<file path="config.mk">
export PLATFORM = ihp-sg13g2
export DESIGN_NAME = frame_tx_scheduler
export DESIGN_NICKNAME = d
export VERILOG_FILES = /design/src/rtl/frame_tx_scheduler_pkg.sv /design/src/rtl/frame_tx_scheduler_crc_calc.sv /design/src/rtl/frame_tx_scheduler.sv
export SDC_FILE = /design/constraint.sdc
export NUM_CORES = 1
export LEC_CHECK = 0
export BUFFER_PORTS_ARGS = -buffer_cell sg13g2_buf_1
export CAP_MARGIN = 20
export CORE_MARGIN = 20
export CORE_UTILIZATION = 55
export CTS_CLUSTER_SIZE = 7
export DETAILED_ROUTE_END_ITERATION = 16
export MAX_ROUTING_LAYER = Metal4
export PLACE_DENSITY = 0.86
export SLEW_MARGIN = 20
export SYNTH_ARGS = -nofsm -noshare
export SYNTH_HDL_FRONTEND = slang
export SYNTH_SLANG_ARGS = --single-unit
</file>
<file path="constraint.sdc">
create_clock -name clk -period 2.8 [get_ports clk]
set_input_delay 0.14 -clock clk [delete_from_list [all_inputs] [get_ports clk]]
set_output_delay 0.14 -clock clk [all_outputs]
set_load 0.05 [all_outputs]
</file>
<file path="src/rtl/frame_tx_scheduler_pkg.sv">
// Shared types and constants for the frame transmit path.
//   payload_t  : default payload container (9 bytes)
//   frame_t    : payload followed by its CRC-16, as seen on the wire
//   K28_1      : comma character sent between frames
//   CRC_POLY   : CRC-16/BUYPASS polynomial
//   tx_state_t : transmit scheduler state
package frame_tx_scheduler_pkg;

  localparam int PAYLOAD_BYTES_DEF = 9;

  typedef logic [PAYLOAD_BYTES_DEF*8-1:0] payload_t;

  typedef struct packed {
    payload_t    payload;
    logic [15:0] crc;
  } frame_t;

  localparam logic [7:0]  K28_1    = 8'h3C;
  localparam logic [15:0] CRC_POLY = 16'h8005;

  typedef enum logic [1:0] {
    ST_COMMA,
    ST_PAYLOAD,
    ST_CRC_HI,
    ST_CRC_LO
  } tx_state_t;

endpackage

</file>
<file path="src/rtl/frame_tx_scheduler_crc_calc.sv">
// crc_calc: MSB-first, non-reflected CRC accumulator.
//   clk, reset    : clock, synchronous active-high reset (crc <= INIT)
//   valid_i       : fold data_i into the running CRC this cycle
//   soft_reset_i  : return to INIT (takes precedence over valid_i)
//   data_i        : input word
//   crc_o         : registered CRC (after XOR_OUT)
//   crc_next_o    : CRC including data_i, available in the same cycle
module crc_calc
  import frame_tx_scheduler_pkg::*;
#(
  parameter int                  CRC_SIZE   = 16,
  parameter logic [CRC_SIZE-1:0] POLY       = CRC_POLY,
  parameter int                  DATA_WIDTH = 8,
  parameter logic [CRC_SIZE-1:0] INIT       = '0,
  parameter logic [CRC_SIZE-1:0] XOR_OUT    = '0
) (
  input  logic                  clk,
  input  logic                  reset,
  input  logic                  valid_i,
  input  logic                  soft_reset_i,
  input  logic [DATA_WIDTH-1:0] data_i,
  output logic [CRC_SIZE-1:0]   crc_o,
  output logic [CRC_SIZE-1:0]   crc_next_o
);

  logic [CRC_SIZE-1:0] crc_q;
  logic [CRC_SIZE-1:0] step;

  // Bit-serial LFSR unrolled over the input word, data MSB first.
  always_comb begin
    step = crc_q;
    for (int i = DATA_WIDTH-1; i >= 0; i--)
      step = {step[CRC_SIZE-2:0], 1'b0} ^ ((step[CRC_SIZE-1] ^ data_i[i]) ? POLY : '0);
  end

  always_ff @(posedge clk) begin
    if (reset || soft_reset_i) crc_q <= INIT;
    else if (valid_i)          crc_q <= step;
  end

  assign crc_o      = crc_q ^ XOR_OUT;
  assign crc_next_o = step ^ XOR_OUT;

endmodule

</file>
<file path="src/rtl/frame_tx_scheduler.sv">
// frame_tx_scheduler: arbitrates NUM_REQ payload requesters and serialises
// each granted payload, then its CRC-16/BUYPASS (MSB byte first), to the
// 8b/10b encoder. Frames are separated by at least MIN_COMMAS K28.1 commas.
// Every symbol advances only on word_tick_i.
//   clk, reset     : clock, synchronous active-high reset
//   word_tick_i    : encoder consumes data_o/comma_o this cycle
//   req_valid_i    : per-requester payload pending
//   req_payload_i  : packed payloads, requester i at slice i
//   req_ready_o    : one-cycle pulse, payload i has been latched
//   data_o/comma_o : registered symbol to encoder (comma_o=1 -> K-char)
//   frame_start_o  : pulse after payload byte 0 is consumed
//   frame_sent_o   : pulse after the CRC low byte is consumed
//   busy_o         : grant until CRC low byte consumed
module frame_tx_scheduler
  import frame_tx_scheduler_pkg::*;
#(
  parameter int NUM_REQ       = 2,
  parameter int PAYLOAD_BYTES = $bits(payload_t)/8,
  parameter int MIN_COMMAS    = 2,
  parameter bit PRIO0         = 1'b1
) (
  input  logic                               clk,
  input  logic                               reset,
  input  logic                               word_tick_i,
  input  logic [NUM_REQ-1:0]                 req_valid_i,
  input  logic [NUM_REQ*PAYLOAD_BYTES*8-1:0] req_payload_i,
  output logic [NUM_REQ-1:0]                 req_ready_o,
  output logic [7:0]                         data_o,
  output logic                               comma_o,
  output logic                               frame_start_o,
  output logic                               frame_sent_o,
  output logic                               busy_o
);

  localparam int PW    = PAYLOAD_BYTES*8;
  localparam int IDX_W = $clog2(PAYLOAD_BYTES+1);
  localparam int CNT_W = $clog2(MIN_COMMAS+1);
  localparam int RR_W  = (NUM_REQ > 1) ? $clog2(NUM_REQ) : 1;

  localparam logic [IDX_W-1:0] LAST_IDX = IDX_W'(PAYLOAD_BYTES-1);
  localparam logic [CNT_W-1:0] CNT_GO   = CNT_W'(MIN_COMMAS-1);
  localparam logic [CNT_W-1:0] CNT_MAX  = CNT_W'(MIN_COMMAS);
  localparam logic [RR_W-1:0]  RR_LAST  = RR_W'(NUM_REQ-1);

  tx_state_t        state;
  logic [CNT_W-1:0] comma_cnt;
  logic [IDX_W-1:0] idx;
  logic [PW-1:0]    shift_q;
  logic [RR_W-1:0]  rr_ptr;
  logic [15:0]      crc, crc_next;

  // Arbiter: optional strict priority for requester 0, otherwise the first
  // valid requester at or after rr_ptr. Reverse scan so the lowest offset wins.
  logic [RR_W-1:0] win;
  logic            win_vld, win_rr;
  logic [PW-1:0]   win_payload;
  int              j;

  always_comb begin
    win     = '0;
    win_vld = 1'b0;
    win_rr  = 1'b0;
    j       = 0;
    if (PRIO0 && req_valid_i[0]) begin
      win_vld = 1'b1;
    end else begin
      for (int k = NUM_REQ-1; k >= 0; k--) begin
        j = int'(rr_ptr) + k;
        if (j >= NUM_REQ) j = j - NUM_REQ;
        if (req_valid_i[j]) begin
          win     = RR_W'(j);
          win_vld = 1'b1;
          win_rr  = 1'b1;
        end
      end
    end
    win_payload = req_payload_i[int'(win)*PW +: PW];
  end

  logic grant;
  assign grant = word_tick_i && (state == ST_COMMA) && (comma_cnt >= CNT_GO) && win_vld;

  always_ff @(posedge clk) begin
    if (reset) begin
      state         <= ST_COMMA;
      comma_cnt     <= '0;
      idx           <= '0;
      shift_q       <= '0;
      rr_ptr        <= '0;
      data_o        <= K28_1;
      comma_o       <= 1'b1;
      req_ready_o   <= '0;
      frame_start_o <= 1'b0;
      frame_sent_o  <= 1'b0;
      busy_o        <= 1'b0;
    end else begin
      req_ready_o   <= '0;
      frame_start_o <= 1'b0;
      frame_sent_o  <= 1'b0;
      if (word_tick_i) begin
        case (state)
          ST_COMMA: begin
            if (grant) begin
              req_ready_o <= NUM_REQ'(1) << win;
              if (win_rr) rr_ptr <= (win == RR_LAST) ? '0 : win + 1'b1;
              // Byte 0 goes straight to the output; the rest queue in shift_q.
              data_o    <= win_payload[PW-1 -: 8];
              shift_q   <= win_payload << 8;
              comma_o   <= 1'b0;
              busy_o    <= 1'b1;
              comma_cnt <= '0;
              idx       <= '0;
              state     <= ST_PAYLOAD;
            end else begin
              data_o  <= K28_1;
              comma_o <= 1'b1;
              if (comma_cnt != CNT_MAX) comma_cnt <= comma_cnt + 1'b1;
            end
          end
          ST_PAYLOAD: begin
            frame_start_o <= (idx == '0);
            idx           <= idx + 1'b1;
            if (idx == LAST_IDX) begin
              // CRC register only absorbs this byte at this edge; use the
              // look-ahead value for the high byte.
              data_o <= crc_next[15:8];
              state  <= ST_CRC_HI;
            end else begin
              data_o  <= shift_q[PW-1 -: 8];
              shift_q <= shift_q << 8;
            end
          end
          ST_CRC_HI: begin
            data_o <= crc[7:0];
            state  <= ST_CRC_LO;
          end
          default: begin
            data_o       <= K28_1;
            comma_o      <= 1'b1;
            frame_sent_o <= 1'b1;
            busy_o       <= 1'b0;
            state        <= ST_COMMA;
          end
        endcase
      end
    end
  end

  // The CRC consumes exactly the byte the encoder takes on each payload tick.
  crc_calc #(
    .CRC_SIZE  (16),
    .POLY      (CRC_POLY),
    .DATA_WIDTH(8),
    .INIT      (16'h0000),
    .XOR_OUT   (16'h0000)
  ) u_crc (
    .clk         (clk),
    .reset       (reset),
    .valid_i     (word_tick_i && (state == ST_PAYLOAD)),
    .soft_reset_i(word_tick_i && (state == ST_CRC_LO)),
    .data_i      (data_o),
    .crc_o       (crc),
    .crc_next_o  (crc_next)
  );

endmodule

</file>
# Yosys cells after proc, flatten, opt, wreduce, memory -nomap -nowiden
# Cells that the tools add are included.
# op_classes
n_addsub,6
n_mul,1
n_lt_le_gt_ge,5
eq_ne,8
n_shift,2
muxes,44
bitwise,21
n_reduce_logical,22
# op_table
cell,n
72-bit two-way mux,2
72-bit case mux with 2 select lines,1
144-bit by 9-bit variable part select with 72-bit output,1
16-bit two-way mux,8
32-bit two-way mux,4
16-bit bitwise XOR,8
"32-bit by 3-bit less-than comparator with 1-bit output, second input constant",2
8-bit case mux with 3 select lines,1
1-bit two-way mux,17
8-bit two-way mux,2
3-bit AND reduction,4
2-bit two-way mux,4
"2-bit inequality test, second input constant",4
4-bit case mux with 2 select lines,1
4-bit AND reduction,2
1-bit bitwise XOR,8
2-bit case mux with 3 select lines,1
3-bit OR reduction,2
1-bit logical AND,5
"1-bit by 4-bit multiplier with 5-bit output, second input constant",1
1-bit NOT,5
"4-bit by 1-bit adder with 4-bit output, second input constant",1
"2-bit == test, second input constant",2
"4-bit == test, second input constant",1
other kinds (19),22
# word_totals
register_bits,111
out_inout_bits,14
elab_cells,121

# Logic depth before layout (Yosys ltp)
# Gate-level depths: netlist of run 1.
# depth
word_depth,26
depth_mapped,12
ltp_nobuf,7

# Hierarchy
# A second synthesis of run 1 with hierarchy kept.
# hier_totals
cells_unflattened,746
hier_area_um2,10804.4
# by_module_without_submodules
mod,n_inst,cells_each,area_per_inst_um2,seq_area_each_um2
frame_tx_scheduler,1,640,9117.0,4213.0
crc_calc,1,106,1687.4,783.8

# Worst setup path after synthesis of run 1
# Ideal clock, no wire load.
# synth_path
kind,reg-to-reg
from,register data_o[6]
to,register data_o[7]
setup_time_ns,0.138
t_arrival_ns,1.260
required_time_ns,2.662
path_slack_ns,1.402
path_stages_with_launch,8
path_cell_list,dfrbpq_1 > xnor2_1 > xor2_1 > xnor2_1 > xnor2_1 > xnor2_1 > nand2_1 > a221oi_1
# synth_between
elab_chain_cells,23
# synth_lines
element,line_no,text
"start, declared",frame_tx_scheduler.sv:28,"output logic [7:0] data_o,"
"start signal, assigned",frame_tx_scheduler.sv:107,data_o <= win_payload[PW-1 -: 8];
"start signal, assigned",frame_tx_scheduler.sv:126,data_o <= crc_next[15:8];
"start signal, assigned",frame_tx_scheduler.sv:129,data_o <= shift_q[PW-1 -: 8];
1-bit bitwise XOR,frame_tx_scheduler_crc_calc.sv:33,"step = {step[CRC_SIZE-2:0], 1'b0} ^ ((step[CRC_SIZE-1] ^ data_i[i]) ? POLY : '0);"
16-bit two-way mux,frame_tx_scheduler_crc_calc.sv:33,
16-bit bitwise XOR,frame_tx_scheduler_crc_calc.sv:33,
1-bit bitwise XOR,frame_tx_scheduler_crc_calc.sv:33,
16-bit two-way mux,frame_tx_scheduler_crc_calc.sv:33,
16-bit bitwise XOR,frame_tx_scheduler_crc_calc.sv:33,
1-bit bitwise XOR,frame_tx_scheduler_crc_calc.sv:33,
16-bit two-way mux,frame_tx_scheduler_crc_calc.sv:33,
[7 not listed],--,
1-bit bitwise XOR,frame_tx_scheduler_crc_calc.sv:33,
16-bit two-way mux,frame_tx_scheduler_crc_calc.sv:33,
16-bit bitwise XOR,frame_tx_scheduler_crc_calc.sv:33,
1-bit bitwise XOR,frame_tx_scheduler_crc_calc.sv:33,
16-bit two-way mux,frame_tx_scheduler_crc_calc.sv:33,
16-bit bitwise XOR,frame_tx_scheduler_crc_calc.sv:33,
8-bit two-way mux,frame_tx_scheduler.sv:123,if (idx == LAST_IDX) begin
8-bit case mux with 3 select lines,frame_tx_scheduler.sv:101,case (state)
# No other way between the ends.
# A chain may end at the register's enable or synchronous reset.

# Worst setup path after layout of run 1
# layout_path
from,register idx[0]
to,register shift_q[57]
# layout_between
elab_chain_cells,3
# layout_lines
element,line_no,text
"start, declared",frame_tx_scheduler.sv:47,logic [IDX_W-1:0] idx;
"start signal, assigned",frame_tx_scheduler.sv:122,idx <= idx + 1'b1;
4-bit == test,frame_tx_scheduler.sv:123,
2-bit inequality test (no line),--,
4-bit AND reduction (no line),--,
"end signal, assigned",frame_tx_scheduler.sv:108,shift_q <= win_payload << 8;
"end signal, assigned",frame_tx_scheduler.sv:130,shift_q <= shift_q << 8;
"end, declared",frame_tx_scheduler.sv:48,logic [PW-1:0] shift_q;
# No other way between the ends.

==> results of run 1 <==
## worst max-delay path, stage by stage, from the launching register on
cell and delay, ns:
dfrbpq_1 0.23, nor3_2 0.15, and2_1 0.21, nor2_2 0.09, o21ai_1 0.39, buf_2 0.23
buf_1 0.17, buf_1 0.19, nor3_1 0.09, a21oi_1 0.07, nor2_1 0.04
## power by group
group / total, mW / switching [mW] / internal, mW
combinational: 0.419 / 0.245 / 0.173
clock: 1.29 / 0.429 / 0.865
sequential: 2.08 / 0.0274 / 2.05
## final timing paths
kind,start,to,slack (ns),cells after the start
worst max-delay path,idx[0]$_SDFFE_PP0P_,shift_q[57]$_SDFFE_PP0P_,0.82,10
worst min-delay path,reset,frame_sent_o$_SDFF_PP0_,0.05,2
worst max register to register,idx[0]$_SDFFE_PP0P_,shift_q[57]$_SDFFE_PP0P_,0.82,10
worst min register to register,shift_q[70]$_SDFFE_PP0P_,shift_q[70]$_SDFFE_PP0P_,0.30,2
## final cells by class
type / instances / area, um^2
clock buffers: 17 / 749
clock inverters: 10 / 54.4
fillers: 910 / 5600
inverters: 9 / 49.0
multi-input cells: 551 / 5450
flip-flops and latches: 102 / 5000
tie cells: 102 / 740
repair buffers: 232 / 1700
## cells by family (layout without fill, tap and decap cells)
group / after synthesis / in the layout / synth area share
XOR/XNOR: 26 / 26 / 0.0339
multiplexers: 71 / 71 / 0.116
AND/OR/NAND/NOR: 329 / 329 / 0.232
other: 1 / 102 / 0.000651
AO/OA/AOI/OAI: 125 / 125 / 0.107
flip-flops: 102 / 102 / 0.448
buffers and inverters: 68 / 268 / 0.0628
## registers in the layout (all words and copies together) (netlist names)
register	count
shift_q	64
u_crc.crc_o	16
idx	4
comma_cnt	2
state	2
frame_sent_o	1
comma_o	1
frame_start_o	1
req_ready_o	2
data_o	8
busy_o	1
## routing by layer
layer	track usage	up-vias	routed length (um)
Metal1	-	3012	-
Metal2	0.243	2431	12800
Metal3	0.143	139	10200
Metal4	0.00418	0	867
Metal5	-	-	0
## metrics by stage
step                      worst slack [ns]  utilization  cells  area [um^2]  power, mW
after floorplan                       1.40            -    823        11900       2.40
after global placement               0.968        0.669    996        12900       2.49
after detailed placement             0.879        0.669    996        12900       2.50
after CTS                            0.835        0.710   1023        13700       3.80
after global routing                 0.706        0.710   1023        13700       3.90
final                                0.819        0.710   1023        13700       3.79
## cells in the final DEF (no fill, tap or decap), types with 19 or more instances in the layout
cell type  instances
dfrbpq_1         102
xnor2_1           19
a21oi_1           78
nand2_1           24
mux2_1            71
tiehi            102
nor2_1           211
o21ai_1           24
inv_1             19
buf_1            228
nor3_1            66
==> results by group, run 1 <==
Run status
  • Outcome: finished, violations left
  • Failing checks: max-fanout violations

Floorplan
  • Die H: 182 um
  • I/O Pins: 163
  • Core area: 19300 um^2
  • Full die area: 33300 um^2
  • Initial Util: 0.577
  • Die Wd: 182 um
  • Tapcell Cnt: 0
  • # rows: 36

STA
  • Pins over their fanout limit: 1
  • Clock Skew: 0.00696 ns
  • Max Clk Rate: 0.505 GHz
  • Rel. slew slack: 0.817
  • Slew Viols, Final: 0
  • RSZ-0062 raised after global routing: false
  • Min cycle time layout: 1.98 ns
  • Final setup TNS: 0 ns
  • Final Hold Fails: 0
  • Final-report setup violation count: 0
  • Tightest Pin Transition: 0.458 ns
  • Final Cycle Share: 0.707
  • WHS: 0.0524 ns

Detailed routing
  • DRC: 0
  • Via count: 5582
  • Drt pass-1 iters: 5
  • Vias/cell: 5.46
  • DRT iter0 DRCs: 270
  • WL per Instance: 23.3 um
  • Post-route antenna net violation count: 0
  • Routed WL: 23.8 mm

Logic synthesis
  • Unique masters post-synth: 29
  • Yosys top cell by area: dfrbpq_1
  • Cells after Synth: 722
  • Top FF cell, synth: dfrbpq_1
  • Sequential share of the synthesized area: 0.448
  • Leading post-synthesis cells by cell area: dfrbpq_1 (45%), nor2_1 (14%), mux2_1 (12%)
  • Synth cell count leaders: nor2_1 (211), dfrbpq_1 (102), a21oi_1 (78), mux2_1 (71), nor3_1 (66)
  • Mapped cell area: 11100 um^2
  • Most common cell in the netlist: nor2_1
  • Mean area per synthesized cell: 15.4 um^2
  • Ys Warns: 1
  • Top cell type's share of synthesized area: 0.448
  • #FFs+latches synth: 102

Clocking
  • Clk slew on worst S/H paths: 0.03 ns
  • Post-CTS Hold Buffers: 0
  • CTS tree: done
  • CTS Buf Count: 17
  • Post-cts sizing count: 0
  • H-tree depth: 4
  • Sink Count: 102
  • Skew-Pair Late Insertion Delay: 0.29 ns
  • Number of buffers on the longest clock path: 2
  • Post-CTS Setup Inserts: 0
  • Clock root buffer: buf_8

Setup path
  • WP data required: 2.97 ns
  • Crit Path Category: flip-flop to flip-flop
  • Crit Path Max Fanout: 8
  • Critical Path End Type: flip-flop
  • CP Data Arrival Time: 2.15 ns
  • Crit path launch type: flip-flop

Global route
  • Grt total ovfl: 0
  • Gr usage total: 0.131
  • Initial antenna violation count: 0
  • Global-route wire length before repair: 36.5 mm
  • Vias in the first global route: 5656
  • Largest net degree at the start of global routing: 17

Layout
  • Nets: 1164
  • ANT cells: 0
  • Share of layout cells above drive strength 1: 0.0264
  • Syn-to-layout area delta: 23.2%

Power and ir drop
  • VDD IR max: 2.72 mV
  • Power Dens Cells: 276 nW/um^2
  • Static leakage: 427 nW

Hold path
  • Hold Path Class: input port to flip-flop

Placement
  • Quantity of I/O buffers inserted on ports: 162
  • Post-DP HPWL: 18.9 mm
  • RePlAce Congestion: 0.748

Job
  • Max Cap Viol: 0
(Power assumes the default switching activity.)
==> inputs of run 2 (changes only) <==
Settings changed: CORE_UTILIZATION 55 to 50, PLACE_DENSITY 0.86 to 0.83.
Clock period 2.8 ns to 1.8 ns, I/O delays scaled along.
==> results by group, run 2 (synthesis gave the netlist of run 1 again) <==
Detailed routing
  • WL per Instance: 23.4 um (was 23.3 um)
  • DRC: 0 (unchanged)
  • Vias/cell: 5.52 (was 5.46)
  • Routed WL: 24.2 mm (was 23.8 mm)
  • DRT iter0 DRCs: 261 (was 270)
  • Drt pass-1 iters: 4 (was 5)
  • Via count: 5704 (was 5582)
  • Post-route antenna net violation count: 0 (unchanged)

Power and ir drop
  • Pwr Total: 5.91 mW (was 3.79 mW)
  • Reg power frac: 0.547 (was 0.548)
  • Internal power: 4.81 mW (was 3.09 mW)
  • Power Dens Cells: 427 nW/um^2 (was 276 nW/um^2)
  • Static leakage: 548 nW (was 427 nW)
  • Psw: 1.09 mW (was 0.701 mW)
  • Net Sw Frac: 0.185 (about the same)
  • VDD IR max: 6.28 mV (was 2.72 mV)
  • Combinational power share: 0.111 (was 0.110)
  • Clock network power share: 0.342 (was 0.341)

Floorplan
  • I/O Pins: 163 (unchanged)
  • # rows: 38 (was 36)
  • Full die area: 35800 um^2 (was 33300 um^2)
  • Initial Util: 0.522 (was 0.577)
  • Tapcell Cnt: 0 (unchanged)
  • Die Wd: 189 um (was 182 um)
  • Core area: 21400 um^2 (was 19300 um^2)
  • Die H: 189 um (was 182 um)

Clocking
  • Number of buffers on the longest clock path: 2 (unchanged)
  • Clock root buffer: buf_8 (unchanged)
  • Sink Count: 102 (unchanged)
  • CTS tree: done (unchanged)
  • Clk slew on worst S/H paths: 0.03 ns (about the same)
  • CTS Buf Count: 17 (unchanged)
  • Post-cts sizing count: 0 (unchanged)
  • H-tree depth: 4 (unchanged)
  • Post-CTS Hold Buffers: 0 (unchanged)
  • Skew-Pair Late Insertion Delay: 0.30 ns (was 0.29 ns)
  • Post-CTS Setup Inserts: 0 (unchanged)

Layout
  • Final Instance Count excl. Fillers: 1034 (was 1023)
  • ANT cells: 0 (unchanged)
  • Syn-to-layout area delta: 24.1% (was 23.2%)
  • Largest register by flop count: shift_q (unchanged)
  • Nets: 1175 (was 1164)
  • Share of layout cells above drive strength 1: 0.0329 (was 0.0264)
  • Commonest non-fill, non-tap cell in the layout: buf_1 (unchanged)
  • Most frequent cells in the layout: buf_1 (233), nor2_1 (211), dfrbpq_1 (102), tiehi (102), a21oi_1 (78) (was buf_1 (228), nor2_1 (211), dfrbpq_1 (102), tiehi (102), a21oi_1 (78))
  • Fillers: 1081 (was 910)
  • Final core utilization: 0.647 (was 0.710)
  • Post-route cell area: 13800 um^2 (was 13700 um^2)
  • Number of flip-flops in the largest register: 64 (unchanged)

Run status
  • Failing checks: max-fanout violations (unchanged)
  • Outcome: finished, violations left (unchanged)

Hold path
  • Hold Path Class: input port to flip-flop (unchanged)

STA
  • WHS: 0.0505 ns (was 0.0524 ns)
  • Rel. slew slack: 0.877 (was 0.817)
  • Final Hold Fails: 0 (unchanged)
  • Final-report setup violation count: 0 (unchanged)
  • Slew Viols, Final: 0 (unchanged)
  • Tightest Pin Transition: 0.307 ns (was 0.458 ns)
  • Final setup TNS: 0 ns (unchanged)
  • Max Clk Rate: 0.615 GHz (was 0.505 GHz)
  • RSZ-0062 raised after global routing: false (unchanged)
  • Min cycle time layout: 1.63 ns (was 1.98 ns)
  • PnR worst setup slack: 0.175 ns (was 0.819 ns)
  • Clock Skew: 0.00745 ns (was 0.00696 ns)
  • Final Cycle Share: 0.903 (was 0.707)
  • Pins over their fanout limit: 1 (unchanged)

Placement
  • Post-DP Area: 13000 um^2 (was 12900 um^2)
  • Pre-CTS WS: 0.171 ns (was 0.879 ns)
  • RePlAce Congestion: 0.757 (was 0.748)
  • Post-DP HPWL: 19.4 mm (was 18.9 mm)
  • Cells after DPL: 1007 (was 996)
  • Quantity of I/O buffers inserted on ports: 162 (unchanged)

Setup path
  • Crit Path Category: flip-flop to flip-flop (unchanged)
  • Register-to-register setup slack: 0.17 ns (was 0.82 ns)
  • Critical Path End Type: flip-flop (unchanged)
  • CP Data Arrival Time: 1.80 ns (was 2.15 ns)
  • WP data required: 1.98 ns (was 2.97 ns)
  • Crit path launch type: flip-flop (unchanged)
  • Crit Path Max Fanout: 7 (was 8)

Global route
  • Global-route wire length before repair: 38.1 mm (was 36.5 mm)
  • Grt total ovfl: 0 (unchanged)
  • Largest net degree at the start of global routing: 17 (unchanged)
  • Gr usage total: 0.127 (was 0.131)
  • Vias in the first global route: 5895 (was 5656)
  • Initial antenna violation count: 0 (unchanged)

Job
  • Max Cap Viol: 0 (unchanged)
[run 2: cell count changes in the layout (fill, tap and decap cells not counted), sizes merged]
cell / before / now
buf: 249 / 260
[run 2: final timing paths]
kind / start / end / cells past startpoint
worst max-delay path: idx[0]$_SDFFE_PP0P_ / shift_q[29]$_SDFFE_PP0P_ / 10
worst min-delay path: reset / frame_sent_o$_SDFF_PP0_ / 2
worst max register to register: idx[0]$_SDFFE_PP0P_ / shift_q[29]$_SDFFE_PP0P_ / 10
worst min register to register: shift_q[71]$_SDFFE_PP0P_ / shift_q[71]$_SDFFE_PP0P_ / 2
[run 2: layout make-up]
type / count / area, um^2 / share of cell area
multi-input cells: 551 / 5450 / 0.394
clock inverters: 10 / 54.4 / 0.00393
flip-flops and latches: 102 / 5000 / 0.361
clock buffers: 17 / 749 / 0.0542
tie cells: 102 / 740 / 0.0535
repair buffers: 243 / 1800 / 0.130
inverters: 9 / 49.0 / 0.00354
[run 2: layer usage]
metal / routed length (um) / GRT usage / vias to the layer above
Metal5: 0 / - / -
Metal3: 10300 / 0.136 / 151
Metal1: - / - / 3038
Metal2: 13100 / 0.239 / 2515
Metal4: 742 / 0.00186 / 0
[run 2: critical path, cell delays in order (launching register included)]
cell      delay, ns
dfrbpq_1       0.23
nor3_2         0.15
and2_2         0.20
nor2_2         0.09
o21ai_1        0.14
buf_1          0.18
buf_1          0.17
buf_1          0.16
nor3_1         0.08
a21oi_1        0.07
nor2_1         0.04
[run 2: power by group through the flow]
stage                     Sequential (mW)  Combinational (mW)  Clock (mW)
after floorplan                      3.27               0.457           0
after global placement               3.26               0.628           0
after detailed placement             3.26               0.645           0
after CTS                            3.23               0.652        2.04
after global routing                 3.24               0.735        2.13
final                                3.23               0.657        2.02
==> inputs of run 3 (changes only) <==
Settings changed: CTS_CLUSTER_DIAMETER set to 200, RECOVER_POWER set to 25.
==> results by group, run 3 (synthesis gave the netlist of run 1 again) <==
Run status
  • Outcome: finished, violations left (unchanged)
  • Failing checks: max-fanout violations (unchanged)

Clocking
  • CTS tree: done (unchanged)
  • Sink Count: 102 (unchanged)
  • Number of buffers on the longest clock path: 2 (unchanged)
  • Clock root buffer: buf_8 (unchanged)
  • Skew-Pair Late Insertion Delay: 0.30 ns (about the same)
  • CTS Buf Count: 17 (unchanged)
  • Clk slew on worst S/H paths: 0.03 ns (about the same)
  • H-tree depth: 4 (unchanged)
  • Post-CTS Hold Buffers: 0 (unchanged)

Setup path
  • CP Data Arrival Time: 1.80 ns (about the same)
  • Crit path cell chain: nor3_2 > and2_2 > nor2_2 > o21ai_1 > buf_1 > buf_1 > buf_1 > nor3_1 > a21oi_1 > nor2_1 (unchanged)
  • CP dominant cell by count: buf_1 (unchanged)
  • CP bufs+invs: 3 (unchanged)
  • Critical Path End Type: flip-flop (unchanged)
  • Crit Path Category: flip-flop to flip-flop (unchanged)
  • Slowest cell on the critical path: dfrbpq_1 (unchanged)
  • WP data required: 1.98 ns (about the same)
  • CP peak stage delay: 0.23 ns (about the same)
  • Crit path launch type: flip-flop (unchanged)
  • Crit Path Max Fanout: 7 (unchanged)
  • Crit-path leading delay family: simple AND/OR/NAND/NOR gates (unchanged)

STA
  • Final Cycle Share: 0.900 (was 0.903)
  • RSZ-0062 raised after global routing: false (unchanged)
  • Max Clk Rate: 0.617 GHz (was 0.615 GHz)
  • Slew Viols, Final: 0 (unchanged)
  • Final Hold Fails: 0 (unchanged)
  • Final setup TNS: 0 ns (unchanged)
  • Clock Skew: 0.00748 ns (was 0.00745 ns)
  • Tightest Pin Transition: 0.307 ns (about the same)
  • Final-report setup violation count: 0 (unchanged)
  • Pins over their fanout limit: 1 (unchanged)
  • Rel. slew slack: 0.877 (about the same)
  • Min cycle time layout: 1.62 ns (was 1.63 ns)

Detailed routing
  • Routed WL: 24.2 mm (about the same)
  • Via count: 5687 (was 5704)
  • DRT iter0 DRCs: 249 (was 261)
  • Vias/cell: 5.50 (was 5.52)
  • Wire length on Metal2: 13.1 mm (about the same)
  • Routed wl Metal3: 10.3 mm (about the same)
  • WL Metal4: 755 um (was 742 um)
  • DRC: 0 (unchanged)
  • Post-route antenna net violation count: 0 (unchanged)
  • Highest Signal Layer: Metal4 (unchanged)
  • Drt pass-1 iters: 4 (unchanged)
  • WL per Instance: 23.4 um (about the same)

Layout
  • Largest register by flop count: shift_q (unchanged)
  • ANT cells: 0 (unchanged)
  • Commonest non-fill, non-tap cell in the layout: buf_1 (unchanged)
  • Number of flip-flops in the largest register: 64 (unchanged)
  • Nets: 1175 (unchanged)
  • Fillers: 1083 (was 1081)
  • Most frequent cells in the layout: buf_1 (233), nor2_1 (213), dfrbpq_1 (102), tiehi (102), a21oi_1 (78) (was buf_1 (233), nor2_1 (211), dfrbpq_1 (102), tiehi (102), a21oi_1 (78))
  • Final Instance Count excl. Fillers: 1034 (unchanged)
  • Share of layout cells above drive strength 1: 0.0300 (was 0.0329)
  • Post-route cell area: 13800 um^2 (about the same)
  • Syn-to-layout area delta: 24.0% (was 24.1%)

Placement
  • Post-DP HPWL: 19.4 mm (unchanged)
  • RePlAce Congestion: 0.757 (unchanged)
  • Quantity of I/O buffers inserted on ports: 162 (unchanged)
  • Post-DP Area: 13000 um^2 (unchanged)
  • Cells after DPL: 1007 (unchanged)

Global route
  • Initial antenna violation count: 0 (unchanged)
  • Grt total ovfl: 0 (unchanged)
  • Gr usage total: 0.127 (unchanged)
  • Largest net degree at the start of global routing: 17 (unchanged)
  • Global-route wire length before repair: 38.1 mm (unchanged)
  • Vias in the first global route: 5895 (unchanged)

Floorplan
  • Initial Util: 0.522 (unchanged)
  • Tapcell Cnt: 0 (unchanged)
  • Core area: 21400 um^2 (unchanged)
  • # rows: 38 (unchanged)
  • Die H: 189 um (unchanged)
  • Full die area: 35800 um^2 (unchanged)
  • Die Wd: 189 um (unchanged)
  • I/O Pins: 163 (unchanged)

Job
  • Max Cap Viol: 0 (unchanged)

Power and ir drop
  • VDD IR max: 6.28 mV (about the same)
  • Static leakage: 548 nW (about the same)
  • Pwr Total: 5.91 mW (about the same)
  • Power Dens Cells: 427 nW/um^2 (about the same)

Hold path
  • Hold Path Class: input port to flip-flop (unchanged)
run 3: cell count changes in the layout (fill, tap and decap cells not counted):
| cell | previous run | this run |
|---|---|---|
| nand2_2 | 1 | 0 |
| nor2_2 | 4 | 2 |
| nand2_1 | 24 | 25 |
| nor2_1 | 211 | 213 |
run 3: layout make-up:
cell class / instances / area (um^2) / share of cell area
clock buffers: 17 / 749 / 0.0542
clock inverters: 10 / 54.4 / 0.00394
inverters: 9 / 49.0 / 0.00354
multi-input cells: 551 / 5440 / 0.393
flip-flops and latches: 102 / 5000 / 0.361
tie cells: 102 / 740 / 0.0536
repair buffers: 243 / 1800 / 0.130
run 3: power by group:
group          total [mW]  switching, mW  internal, mW
clock                2.02          0.672          1.35
combinational       0.655          0.379         0.276
sequential           3.23         0.0424          3.19
run 3: path summary, 6_finish.rpt:
check                            from                        to  slack [ns]  cells after the start
max               idx[0]$_SDFFE_PP0P_  shift_q[29]$_SDFFE_PP0P_        0.18                     10
min                             reset   frame_sent_o$_SDFF_PP0_        0.05                      2
max reg2reg       idx[0]$_SDFFE_PP0P_  shift_q[29]$_SDFFE_PP0P_        0.18                     10
min reg2reg  shift_q[71]$_SDFFE_PP0P_  shift_q[71]$_SDFFE_PP0P_        0.30                      2
run 3: metal layers:
metal	vias up	track usage
Metal5	-	-
Metal4	0	0.00186
Metal3	145	0.136
Metal2	2505	0.239
Metal1	3037	-
run 3: repair_timing:
action,4_1_cts,5_1_grt
gates resized for setup,0,1
setup endpoints to repair,0,1
setup buffers,0,0
run 3: stage by stage:
stage	setup slack [ns]	hold WS, ns	util
final	0.180	0.0503	0.647
after global routing	0.0250	0.0602	0.647
after CTS	0.144	0.0519	0.647
after detailed placement	0.171	0.299	0.610
after global placement	0.266	0.293	0.610
after floorplan	0.402	0.244	-
